==> config.mk <==
export PLATFORM = ihp-sg13g2
export DESIGN_NAME = nyq_rx_decim
export DESIGN_NICKNAME = d
export VERILOG_FILES = /design/src/rtl/nyq_rx_decim.sv
export SDC_FILE = /design/constraint.sdc
export NUM_CORES = 2
export LEC_CHECK = 0
export BUFFER_PORTS_ARGS = -buffer_cell sg13g2_buf_2
export CORE_UTILIZATION = 45
export DETAILED_ROUTE_END_ITERATION = 10
export GPL_ROUTABILITY_DRIVEN = 1
export GPL_TIMING_DRIVEN = 0
export PLACE_DENSITY = 0.71
export SETUP_SLACK_MARGIN = 0.5
export SYNTH_ARGS = -nofsm -noshare
export SYNTH_HDL_FRONTEND = slang
export SYNTH_SLANG_ARGS = --single-unit
==> constraint.sdc <==
create_clock -name Clk_CI -period 6.55 [get_ports Clk_CI]
set_input_delay 1.965 -clock Clk_CI [delete_from_list [all_inputs] [get_ports Clk_CI]]
set_output_delay 1.965 -clock Clk_CI [all_outputs]
set_load 0.02 [all_outputs]
==> src/rtl/nyq_rx_decim.sv <==
// Receive-side Nyquist matched filter: NTAPS delay line, decimate-by-DECIM, serial MAC per output.
// Define NYQ_RX_SAT_EN to saturate the shifted accumulator; otherwise it wraps to OUT_WIDTH bits.
module nyq_rx_decim #(
  parameter int ADDR_WIDTH = 11,
  parameter int MEM_WIDTH  = 24,
  parameter int IN_WIDTH   = 24,
  parameter int OUT_WIDTH  = 24,
  parameter int NTAPS      = 16,
  parameter int DECIM      = 2,
  parameter int SHIFT      = 23
) (
  input  logic                        Clk_CI,
  input  logic                        Rst_RBI,
  input  logic                        WrEn_SI,
  input  logic [ADDR_WIDTH-1:0]       Addr_DI,
  input  logic [MEM_WIDTH-1:0]        PAR_In_DI,
  input  logic [IN_WIDTH-1:0]         NYQ_In_DI,
  input  logic                        In_Valid_SI,
  output logic                        In_Ready_SO,
  output logic [OUT_WIDTH-1:0]        NYQ_Out_DO,
  output logic                        Out_Valid_SO
);

  localparam int TW = $clog2(NTAPS);
  localparam int PW = (DECIM > 1) ? $clog2(DECIM) : 1;
  localparam int PROD_W = MEM_WIDTH + IN_WIDTH;
  localparam int AW = PROD_W + TW;
  localparam logic [ADDR_WIDTH:0] NTAPS_A = (ADDR_WIDTH+1)'(NTAPS);
  localparam logic [TW-1:0] TAP_LAST = TW'(NTAPS - 1);
  localparam logic [PW-1:0] PHASE_LAST = PW'(DECIM - 1);

  typedef enum logic [1:0] {IDLE, MAC, OUT} state_e;

  state_e                      state_q, state_d;
  logic signed [MEM_WIDTH-1:0] coef_q [NTAPS];
  logic signed [IN_WIDTH-1:0]  x_q [NTAPS];
  logic signed [AW-1:0]        acc_q, acc_d;
  logic [TW-1:0]               tap_q, tap_d;
  logic [PW-1:0]               phase_q, phase_d;
  logic [OUT_WIDTH-1:0]        out_q, out_d;
  logic                        valid_q, valid_d;

  logic                        accept;
  logic                        coef_we;
  logic signed [PROD_W-1:0]    prod;
  logic signed [AW-1:0]        shifted;
  logic [OUT_WIDTH-1:0]        reduced;

  assign In_Ready_SO  = (state_q == IDLE);
  assign NYQ_Out_DO   = out_q;
  assign Out_Valid_SO = valid_q;

  assign accept  = In_Valid_SI & In_Ready_SO;
  assign coef_we = WrEn_SI && (state_q == IDLE) && ({1'b0, Addr_DI} < NTAPS_A);
  assign prod    = coef_q[tap_q] * x_q[tap_q];
  assign shifted = acc_q >>> SHIFT;

`ifdef NYQ_RX_SAT_EN
  logic [AW-OUT_WIDTH:0] upper;
  assign upper = shifted[AW-1:OUT_WIDTH-1];
  // In range exactly when every bit above the output sign bit replicates it.
  always_comb begin
    reduced = shifted[OUT_WIDTH-1:0];
    if (!((&upper) || (~|upper)))
      reduced = shifted[AW-1] ? {1'b1, {(OUT_WIDTH-1){1'b0}}} : {1'b0, {(OUT_WIDTH-1){1'b1}}};
  end
`else
  logic unused_hi;
  assign unused_hi = ^shifted[AW-1:OUT_WIDTH];
  assign reduced   = shifted[OUT_WIDTH-1:0];
`endif

  always_comb begin
    state_d = state_q;
    acc_d   = acc_q;
    tap_d   = tap_q;
    phase_d = phase_q;
    out_d   = out_q;
    valid_d = 1'b0;
    case (state_q)
      IDLE: begin
        if (accept) begin
          if (phase_q == PHASE_LAST) begin
            phase_d = '0;
            acc_d   = '0;
            tap_d   = '0;
            state_d = MAC;
          end else begin
            phase_d = phase_q + 1'b1;
          end
        end
      end
      MAC: begin
        acc_d = acc_q + {{TW{prod[PROD_W-1]}}, prod};
        if (tap_q == TAP_LAST) state_d = OUT;
        else                   tap_d   = tap_q + 1'b1;
      end
      OUT: begin
        out_d   = reduced;
        valid_d = 1'b1;
        state_d = IDLE;
      end
      default: state_d = IDLE;
    endcase
  end

  always_ff @(posedge Clk_CI or negedge Rst_RBI) begin
    if (!Rst_RBI) begin
      state_q <= IDLE;
      acc_q   <= '0;
      tap_q   <= '0;
      phase_q <= '0;
      out_q   <= '0;
      valid_q <= 1'b0;
      for (int unsigned i = 0; i < NTAPS; i++) begin
        coef_q[i] <= '0;
        x_q[i]    <= '0;
      end
    end else begin
      state_q <= state_d;
      acc_q   <= acc_d;
      tap_q   <= tap_d;
      phase_q <= phase_d;
      out_q   <= out_d;
      valid_q <= valid_d;
      if (coef_we) coef_q[Addr_DI[TW-1:0]] <= PAR_In_DI;
      if (accept) begin
        for (int unsigned i = NTAPS - 1; i > 0; i--) x_q[i] <= x_q[i-1];
        x_q[0] <= NYQ_In_DI;
      end
    end
  end

endmodule

==> ihp-sg13g2_excerpts/config.mk <==
# Some lines of ihp-sg13g2/config.mk
# The design's config.mk overrides what is set with ?=.
export DONT_USE_CELLS += \
sg13g2_lgcp_1 \
sg13g2_sighold \
sg13g2_slgcp_1 \
sg13g2_dfrbp_2
export CORE_MARGIN ?= 17.5
export PLACE_DENSITY ?= 0.65
export MIN_ROUTING_LAYER    ?= Metal2
export MAX_ROUTING_LAYER    ?= Metal5
==> ihp-sg13g2_excerpts/tech.lef <==
# Some lines of ihp-sg13g2/lef/sg13g2_tech.lef
LAYER Metal2
  TYPE ROUTING ;
  DIRECTION VERTICAL ;
  PITCH 0.48 ;
  WIDTH 0.20 ;
END Metal2
LAYER Metal3
  TYPE ROUTING ;
  DIRECTION HORIZONTAL ;
  PITCH 0.42 ;
  WIDTH 0.20 ;
END Metal3
LAYER Metal4
  TYPE ROUTING ;
  DIRECTION VERTICAL ;
  PITCH 0.48 ;
  WIDTH 0.20 ;
END Metal4
LAYER Metal5
  TYPE ROUTING ;
  DIRECTION HORIZONTAL ;
  PITCH 0.42 ;
  WIDTH 0.20 ;
END Metal5
# Some lines of ihp-sg13g2/lef/sg13g2_stdcell.lef
SITE CoreSite
  CLASS CORE ;
  SIZE 0.48 BY 3.78 ;
END CoreSite
==> ihp-sg13g2_excerpts/setRC.tcl <==
# Some lines of ihp-sg13g2/setRC.tcl
# kohm/um and pF/um, for estimates until the routed wires are extracted.
set_layer_rc -layer Metal2 -resistance 2.53519E-03 -capacitance 1.69121E-04
set_layer_rc -layer Metal3 -resistance 1.54329E-03 -capacitance 1.82832E-04
set_layer_rc -layer Metal4 -resistance 6.31424E-04 -capacitance 1.66454E-04
set_layer_rc -layer Metal5 -resistance 6.84051E-04 -capacitance 8.57431E-05
set_wire_rc -signal -resistance 2.07259E-03 -capacitance 1.73072E-04
set_wire_rc -clock -resistance 2.48603E-03 -capacitance 1.44812E-04
==> ihp-sg13g2_excerpts/cells.lib <==
/* Parts of the Liberty data used for synthesis and timing (excerpt, values as in the source).
   Cells: for some kinds of gate, the type with the most instances after synthesis. It also covers
   part of the worst setup path after layout. Some of that path's arcs have their delay table, in
   full. Everything else is left out. */
/* ihp-sg13g2/lib/sg13g2_stdcell_typ_1p20V_25C.lib */
library (sg13g2_stdcell_typ_1p20V_25C) {
  delay_model : table_lookup;
  capacitive_load_unit (1,pf);
  leakage_power_unit : "1pW";
  time_unit : "1ns";
  voltage_unit : "1V";
  input_threshold_pct_fall : 50;
  input_threshold_pct_rise : 50;
  nom_temperature : 25;
  nom_voltage : 1.2;
  output_threshold_pct_fall : 50;
  output_threshold_pct_rise : 50;
  slew_lower_threshold_pct_fall : 20;
  slew_lower_threshold_pct_rise : 20;
  slew_upper_threshold_pct_fall : 80;
  slew_upper_threshold_pct_rise : 80;
  operating_conditions (sg13g2_stdcell_typ_1p20V_25C) {
    process : 1;
    temperature : 25;
    voltage : 1.2;
  }
  lu_table_template (TIMING_DELAY_7x7ds1) {
    variable_1 : input_net_transition;
    variable_2 : total_output_net_capacitance;
  }
  cell (sg13g2_buf_16) {
    area : 45.36;
    pin (X) {
      direction : "output";
      function : "A";
      timing () {
        related_pin : "A";
        timing_sense : positive_unate;
        timing_type : combinational;
        cell_fall (TIMING_DELAY_7x7ds1) {
          index_1 ("0.0186, 0.0966, 0.174, 0.3294, 0.6408, 1.263, 2.5074");
          index_2 ("0.001, 0.3744, 0.624, 1.0368, 1.728, 2.88, 4.8");
          values ( \
            "0.0631229, 0.12956, 0.165312, 0.223308, 0.320019, 0.480939, 0.749005", \
            "0.100157, 0.167888, 0.203552, 0.261638, 0.358405, 0.519348, 0.78702", \
            "0.124746, 0.194519, 0.230303, 0.288416, 0.385101, 0.546034, 0.813954", \
            "0.160312, 0.234926, 0.270804, 0.328902, 0.425571, 0.586231, 0.854067", \
            "0.208986, 0.292811, 0.329244, 0.386726, 0.482565, 0.643289, 0.910704", \
            "0.26891, 0.367907, 0.406347, 0.464199, 0.560185, 0.719694, 0.985989", \
            "0.346639, 0.465055, 0.50836, 0.569306, 0.66554, 0.826143, 1.0922" \
          );
        }
      }
    }
    pin (A) {
      direction : "input";
      capacitance : 0.0170499;
      rise_capacitance : 0.0173358;
      fall_capacitance : 0.016764;
    }
  }
  cell (sg13g2_dfrbpq_1) {
    area : 48.9888;
    cell_leakage_power : 510.516;
    pin (Q) {
      direction : "output";
      function : "IQ";
    }
    pin (CLK) {
      direction : "input";
      capacitance : 0.00276968;
      rise_capacitance : 0.00296935;
      fall_capacitance : 0.00253673;
    }
    pin (D) {
      direction : "input";
      capacitance : 0.00141962;
      rise_capacitance : 0.00140953;
      fall_capacitance : 0.00142972;
    }
    pin (RESET_B) {
      direction : "input";
      capacitance : 0.00508666;
      rise_capacitance : 0.00509659;
      fall_capacitance : 0.00507838;
    }
    ff (IQ,IQN) {
      clear : "RESET_B'";
      clocked_on : "CLK";
      next_state : "D";
    }
  }
  cell (sg13g2_mux2_1) {
    area : 18.144;
    pin (X) {
      direction : "output";
      function : "(!S*A0)+(S*A1)";
      timing () {
        related_pin : "A0";
        timing_sense : positive_unate;
        timing_type : combinational;
        cell_rise (TIMING_DELAY_7x7ds1) {
          index_1 ("0.0186, 0.0966, 0.174, 0.3294, 0.6408, 1.263, 2.5074");
          index_2 ("0.001, 0.0234, 0.039, 0.0648, 0.108, 0.18, 0.3");
          values ( \
            "0.0777625, 0.147273, 0.190965, 0.26268, 0.382368, 0.581847, 0.913768", \
            "0.112718, 0.182556, 0.226343, 0.298075, 0.417865, 0.617136, 0.948978", \
            "0.136505, 0.207222, 0.25115, 0.32316, 0.442973, 0.642231, 0.974335", \
            "0.170835, 0.242963, 0.286643, 0.35909, 0.479003, 0.678387, 1.01013", \
            "0.218396, 0.296652, 0.339802, 0.411553, 0.53116, 0.730301, 1.06282", \
            "0.278558, 0.370748, 0.41202, 0.483438, 0.602774, 0.802315, 1.13396", \
            "0.350312, 0.463567, 0.511556, 0.583101, 0.703297, 0.902573, 1.23461" \
          );
        }
      }
    }
    pin (A0) {
      direction : "input";
      capacitance : 0.00278055;
      rise_capacitance : 0.00282301;
      fall_capacitance : 0.00273808;
    }
    pin (A1) {
      direction : "input";
      capacitance : 0.00288461;
      rise_capacitance : 0.0029269;
      fall_capacitance : 0.00284232;
    }
    pin (S) {
      direction : "input";
      capacitance : 0.00505031;
      rise_capacitance : 0.00509659;
      fall_capacitance : 0.00500403;
    }
  }
  cell (sg13g2_nand2_1) {
    area : 7.2576;
    cell_leakage_power : 81.2456;
    pin (Y) {
      direction : "output";
      function : "!(A*B)";
      timing () {
        related_pin : "A";
        timing_sense : negative_unate;
        timing_type : combinational;
        cell_fall (TIMING_DELAY_7x7ds1) {
          index_1 ("0.0186, 0.0966, 0.174, 0.3294, 0.6408, 1.263, 2.5074");
          index_2 ("0.001, 0.0234, 0.039, 0.0648, 0.108, 0.18, 0.3");
          values ( \
            "0.0301493, 0.124142, 0.187883, 0.29313, 0.469409, 0.762919, 1.25192", \
            "0.0529312, 0.165599, 0.230177, 0.335584, 0.511926, 0.805905, 1.2946", \
            "0.0657727, 0.201198, 0.27019, 0.377409, 0.55381, 0.84744, 1.33675", \
            "0.083334, 0.257155, 0.338092, 0.455491, 0.636576, 0.930417, 1.41947", \
            "0.108238, 0.339725, 0.442995, 0.58445, 0.789091, 1.09727, 1.58804", \
            "0.142924, 0.458353, 0.594399, 0.778627, 1.03151, 1.38982, 1.91688", \
            "0.191579, 0.617376, 0.80621, 1.05328, 1.38733, 1.84044, 2.47157" \
          );
        }
      }
    }
    pin (A) {
      direction : "input";
      capacitance : 0.00288593;
      rise_capacitance : 0.00292764;
      fall_capacitance : 0.00284422;
    }
    pin (B) {
      direction : "input";
      capacitance : 0.00297812;
      rise_capacitance : 0.00309603;
      fall_capacitance : 0.0028602;
    }
  }
  cell (sg13g2_xnor2_1) {
    area : 14.5152;
    cell_leakage_power : 194.767;
    pin (Y) {
      direction : "output";
      function : "!(A^B)";
    }
    pin (A) {
      direction : "input";
      capacitance : 0.00562179;
      rise_capacitance : 0.00565498;
      fall_capacitance : 0.0055886;
    }
    pin (B) {
      direction : "input";
      capacitance : 0.00508831;
      rise_capacitance : 0.00510961;
      fall_capacitance : 0.00506701;
    }
  }
}
**Cells and area after synthesis, for the excerpt's cell types**

Cells by type:

| cell type | count | area (µm²) |
|---|---|---|
| nand2_1 | 1006 | 7301.1 |
| xnor2_1 | 939 | 13629.8 |
| dfrbpq_1 | 847 | 41493.5 |
| mux2_1 | 830 | 15059.5 |
| buf_16 | 25 | 1134.0 |
| types not in the excerpt (39) | 4820 | 53883.6 |
| total | 8467 | 132501.5 |

**Cell delays on the worst setup path of the routed design**

Loads are pin plus wire capacitance. Wire resistance can move a delay away from a plain table lookup.

- Path kind: register -> register
- Launch clock arrival: 0.3686 ns

Arc by arc:

| cell type | pins | edge in and out | wire delay to the input (ns) | input transition (ns) | output load (pF) | cell delay (ns) | output arrival (ns) |
|---|---|---|---|---|---|---|---|
| dfrbpq_2 | CLK -> Q | rise -> fall | 0.0000 | 0.0259 | 0.0273 | 0.2054 | 0.5740 |
| buf_16 | A -> X | fall -> fall | 0.0013 | 0.0544 | 0.1109 | 0.0985 | 0.6737 |
| buf_16 | A -> X | fall -> fall | 0.0017 | 0.0367 | 0.0395 | 0.0783 | 0.7538 |
| buf_8 | A -> X | fall -> fall | 0.0006 | 0.0237 | 0.0884 | 0.0956 | 0.8499 |
| mux4_1 | S1 -> X | fall -> rise | 0.0011 | 0.0476 | 0.0300 | 0.2045 | 1.0555 |
| mux2_1 | A1 -> X | rise -> rise | 0.0012 | 0.1353 | 0.0121 | 0.1556 | 1.2123 |
| buf_2 | A -> X | rise -> rise | 0.0002 | 0.0670 | 0.0294 | 0.1229 | 1.3355 |
| mux2_1 | A0 -> X | rise -> rise | 0.0004 | 0.0699 | 0.0050 | 0.1130 | 1.4490 |
| buf_4 | A -> X | rise -> rise | 0.0000 | 0.0398 | 0.0699 | 0.1377 | 1.5867 |
| buf_8 | A -> X | rise -> rise | 0.0016 | 0.0845 | 0.0390 | 0.1025 | 1.6908 |
| buf_4 | A -> X | rise -> rise | 0.0006 | 0.0343 | 0.0726 | 0.1365 | 1.8279 |
| buf_8 | A -> X | rise -> rise | 0.0021 | 0.0868 | 0.0196 | 0.0963 | 1.9263 |
| (+65 left out) | - | - | - | - | - | - | - |
| buf_2 | A -> X | rise -> rise | 0.0003 | 0.0380 | 0.0057 | 0.0726 | 8.0437 |
| buf_1 | A -> X | rise -> rise | 0.0001 | 0.0244 | 0.0054 | 0.0651 | 8.1090 |
| buf_2 | A -> X | rise -> rise | 0.0000 | 0.0314 | 0.0164 | 0.0858 | 8.1948 |
| nand2b_1 | B -> Y | rise -> fall | 0.0002 | 0.0438 | 0.0066 | 0.0698 | 8.2648 |
| a21oi_2 | A1 -> Y | fall -> rise | 0.0000 | 0.0524 | 0.0096 | 0.0794 | 8.3442 |
| xor2_1 | A -> X | rise -> rise | 0.0001 | 0.0681 | 0.0104 | 0.1512 | 8.4956 |
| nor2b_1 | A -> Y | rise -> fall | 0.0001 | 0.1116 | 0.0082 | 0.0712 | 8.5669 |
| o21ai_1 | A1 -> Y | fall -> rise | 0.0001 | 0.0482 | 0.0070 | 0.1199 | 8.6869 |
| xor2_1 | A -> X | rise -> rise | 0.0001 | 0.1052 | 0.0103 | 0.1669 | 8.8539 |
| o21ai_1 | A2 -> Y | rise -> fall | 0.0001 | 0.1132 | 0.0042 | 0.0811 | 8.9352 |
| nand2_1 | A -> Y | fall -> rise | 0.0000 | 0.0686 | 0.0036 | 0.0453 | 8.9805 |
| nand2_1 | A -> Y | rise -> fall | 0.0000 | 0.0345 | 0.0020 | 0.0390 | 9.0196 |

- Arrival: 9.0196 ns
- Required time: 6.8160 ns
- Setup slack: -2.2036 ns

==> key figures <==
Status
  • Status: finished with violations
  • Failing checks: max-fanout violations, negative setup slack

Clock network
  • Hold-fix buffers at CTS: 0
  • CTS tree: done
  • Clock buffer depth: 3
  • Clock sink total: 847
  • Root buffer cell: buf_16
  • Clock-pin slew on the worst setup and hold paths: 0.03 ns
  • Clk Latency, worst-skew pair: 0.38 ns
  • H-tree depth: 4
  • Cts bufs inserted: 123

Global routing
  • Initial antenna violation count: 3
  • Largest net degree at the start of global routing: 17
  • Global-route wire length before repair: 490,400 µm
  • GR Overflow Total: 0
  • GRT Overall Usage: 12.60%
  • Number of global-route vias before repair: 64,020

Floorplan
  • Initial core utilization: 45.23%
  • # Taps: 0
  • Die X: 577.6 µm
  • Die Y-Extent: 577.6 µm
  • Full die area: 333,700 µm²
  • Num rows: 143
  • Core area: 292,900 µm²
  • IO Count: 89

Timing
  • Minimum hold slack: 0.2797 ns
  • Final setup fails: 23
  • Slack of the critical path: -2.204 ns
  • Final min period: 8.754 ns
  • Max-fanout violation count: 1
  • RSZ-0062 raised after global routing: true
  • Max-slew headroom: 78.24%
  • Final Max Tran Viols: 0
  • Layout Skew: 0.02283 ns
  • Fmax: 114.2 MHz
  • Final Hold Viols: 0
  • Worst slew pin tran: 0.5456 ns
  • Final worst-path cycle share: 133.6%
  • Setup TNS Final: -29.32 ns

Yosys
  • Simple-gate share of the synthesized area: 16.08%
  • Xor and xnor fraction of the mapped netlist area: 13.12%
  • Yosys warnings: 1
  • Multiplexer share of the synthesized area: 17.95%
  • Largest family of logic cells by synthesized area: multiplexers
  • Seq/Total Area, Yosys: 31.32%
  • Top cells by area, synth: dfrbpq_1 31%, mux2_1 11%, xnor2_1 10%
  • Syn Inst Count: 8,467
  • Syn nets: 8,530
  • Synth top cells by count: 1,006 x nand2_1, 939 x xnor2_1, 847 x dfrbpq_1
  • Post-synthesis cell type count: 44
  • Avg Inst Size Synth: 15.65 µm²
  • Compound-gate portion of the synthesized area: 12.15%
  • Count leader, synth: nand2_1
  • Yosys reg bits: 847
  • Synth Flop Type: dfrbpq_1
  • Synth area leader: dfrbpq_1
  • Netlist Area Pre-Place: 132,500 µm²
  • Synth top area share: 31.32%

Critical path
  • Slowest-stage cell, CP: a221oi_1
  • Cell mode on critical path: buf_1
  • Critical path data required time: 6.82 ns
  • Buf/Inv on CP: 60
  • Critical Path Source Type: register
  • Kind of critical path: reg2reg
  • Crit. End Element: register
  • Worst path top cell family by delay: buffers and inverters
  • Top fanout value on the critical path: 8
  • Largest stage delay, worst path: 0.33 ns
  • Crit path DAT: 9.02 ns

Power and ir drop
  • Power density over the cells: 185.8 nW/µm²
  • Combinational share of power: 52.3%
  • NetSw: 0.009596 W
  • Sw Share: 34.16%
  • Peak ir drop on the vdd network: 0.004890 V
  • Int Power: 0.01848 W
  • Final Power: 0.02809 W
  • Clock power share: 15.8%
  • P_leak: 9985 nW
  • Register share of total power: 31.9%

Drt
  • Drt total wl: 342,200 µm
  • Via count: 67,210
  • DR WL/cell: 35.17 µm
  • Drt pass-1 iters: 5
  • DRT iter0 DRCs: 5,268
  • Post-route ant nets: 0
  • DRC: 0
  • Vias per cell: 6.908

Final layout
  • Final net count: 9,787
  • Area growth syn-to-layout: 14.08%
  • Share of cells above drive strength 1: 12.01%
  • Non-Filler Instances: 9,730
  • Post-route core utilization: 51.60%

Min path
  • Worst hold path type: reg2reg

Flow run
  • Max_cap viols: 0

Placement
  • IO Port Bufs: 61
  • Gpl congestion: 0.5437
  • Placed insts: 9,033
  • DPL Wire Length: 266,900 µm
-- power by group through the flow --
stage	registers, W	logic, W	clock network (W)
after floorplan	0.00880	0.00942	0
after global placement	0.00917	0.0120	0
after detailed placement	0.00897	0.0129	0
after CTS	0.00892	0.0140	0.00441
after global routing	0.00902	0.0156	0.00460
final	0.00895	0.0147	0.00445
-- registers in the layout, summed over array words and instances, names as in the netlist --
register      cells
NYQ_Out_DO       24
Out_Valid_SO      1
acc_q            47
coef_q          384
phase_q           1
state_q           2
tap_q             4
x_q             384
-- final timing paths --
check / startpoint / to / slack (ns) / cells past startpoint
worst min-delay path: NYQ_Out_DO[11] / NYQ_Out_DO[11] / 0.28 / 2
max in group asynchronous: Rst_RBI / x_q[301] / 2.75 / 9
worst min register to register: NYQ_Out_DO[11] / NYQ_Out_DO[11] / 0.28 / 2
worst max register to register: tap_q[2] / acc_q[25] / -2.20 / 88
worst max-delay path: tap_q[2] / acc_q[25] / -2.20 / 88
min in group asynchronous: Rst_RBI / acc_q[17] / 2.20 / 2
-- layer usage --
| layer | global-route usage (%) | wire length (µm) |
|---|---|---|
| Metal5 | 0.1601 | 2219 |
| Metal4 | 1.665 | 31530 |
| Metal3 | 19.98 | 147200 |
| Metal2 | 29.55 | 161300 |
-- cells in the final DEF, fill, tap and decap left out, types with 36 or more instances in the layout --
| cell | n |
|---|---|
| nand2_1 | 973 |
| a22oi_1 | 109 |
| or2_1 | 95 |
| and3_1 | 36 |
| buf_8 | 185 |
| nor2b_1 | 91 |
| buf_1 | 1318 |
| a221oi_1 | 93 |
| mux2_1 | 829 |
| xnor2_1 | 939 |
| nand4_1 | 58 |
| buf_2 | 380 |
| a21oi_1 | 411 |
| nand3_1 | 169 |
| nand2b_1 | 128 |
| a21oi_2 | 71 |
| nand2_2 | 59 |
| inv_1 | 223 |
| or3_1 | 44 |
| a21o_1 | 231 |
| and2_1 | 163 |
| nor2_1 | 472 |
| dfrbpq_1 | 844 |
| xor2_1 | 259 |
| buf_16 | 206 |
| nor3_1 | 95 |
| mux4_1 | 229 |
| buf_4 | 163 |
| o21ai_1 | 674 |
-- final cells by class --
type                            instances  area (µm²)
Fill cell                           15880      141800
Buffer                                991       11990
Clock inverter                          1       5.443
Clock buffer                          129        5851
Antenna cell                            1       5.443
Sequential cell                       847       41500
Multi-Input combinational cell       6387       79180
Inverter                              242        1383
Timing Repair Buffer                 1132       11240
-- worst min-delay path: stages (launching register included) --
cell	delay [ns]
dfrbpq_1	0.17
nand2_1	0.04
o21ai_1	0.04
-- logic make-up (layout without fill, tap and decap cells) --
family	count (synthesis)	after routing
other	0	1
multiplexers	1059	1059
AO/OA/AOI/OAI	1591	1591
AND/OR/NAND/NOR	2539	2539
XOR/XNOR	1198	1198
buffers and inverters	1233	2495
flip-flops	847	847
-- metrics by stage --
step	setup slack, ns	area (µm²)
after floorplan	-0.04250	132600
after global placement	-5.662	133200
after detailed placement	-5.105	136800
after CTS	-1.561	148700
after global routing	-2.618	151200
final	-2.204	151200
-- repair_timing --
| item | CTS | global route |
|---|---|---|
| setup buffers | 370 | 196 |
| gates resized for setup | 518 | 154 |
| pin swaps | 252 | 225 |
| cloned | 0 | 0 |
| endpoints found under the setup margin | 43 | 28 |
Power figures use the tool's default switching activity.
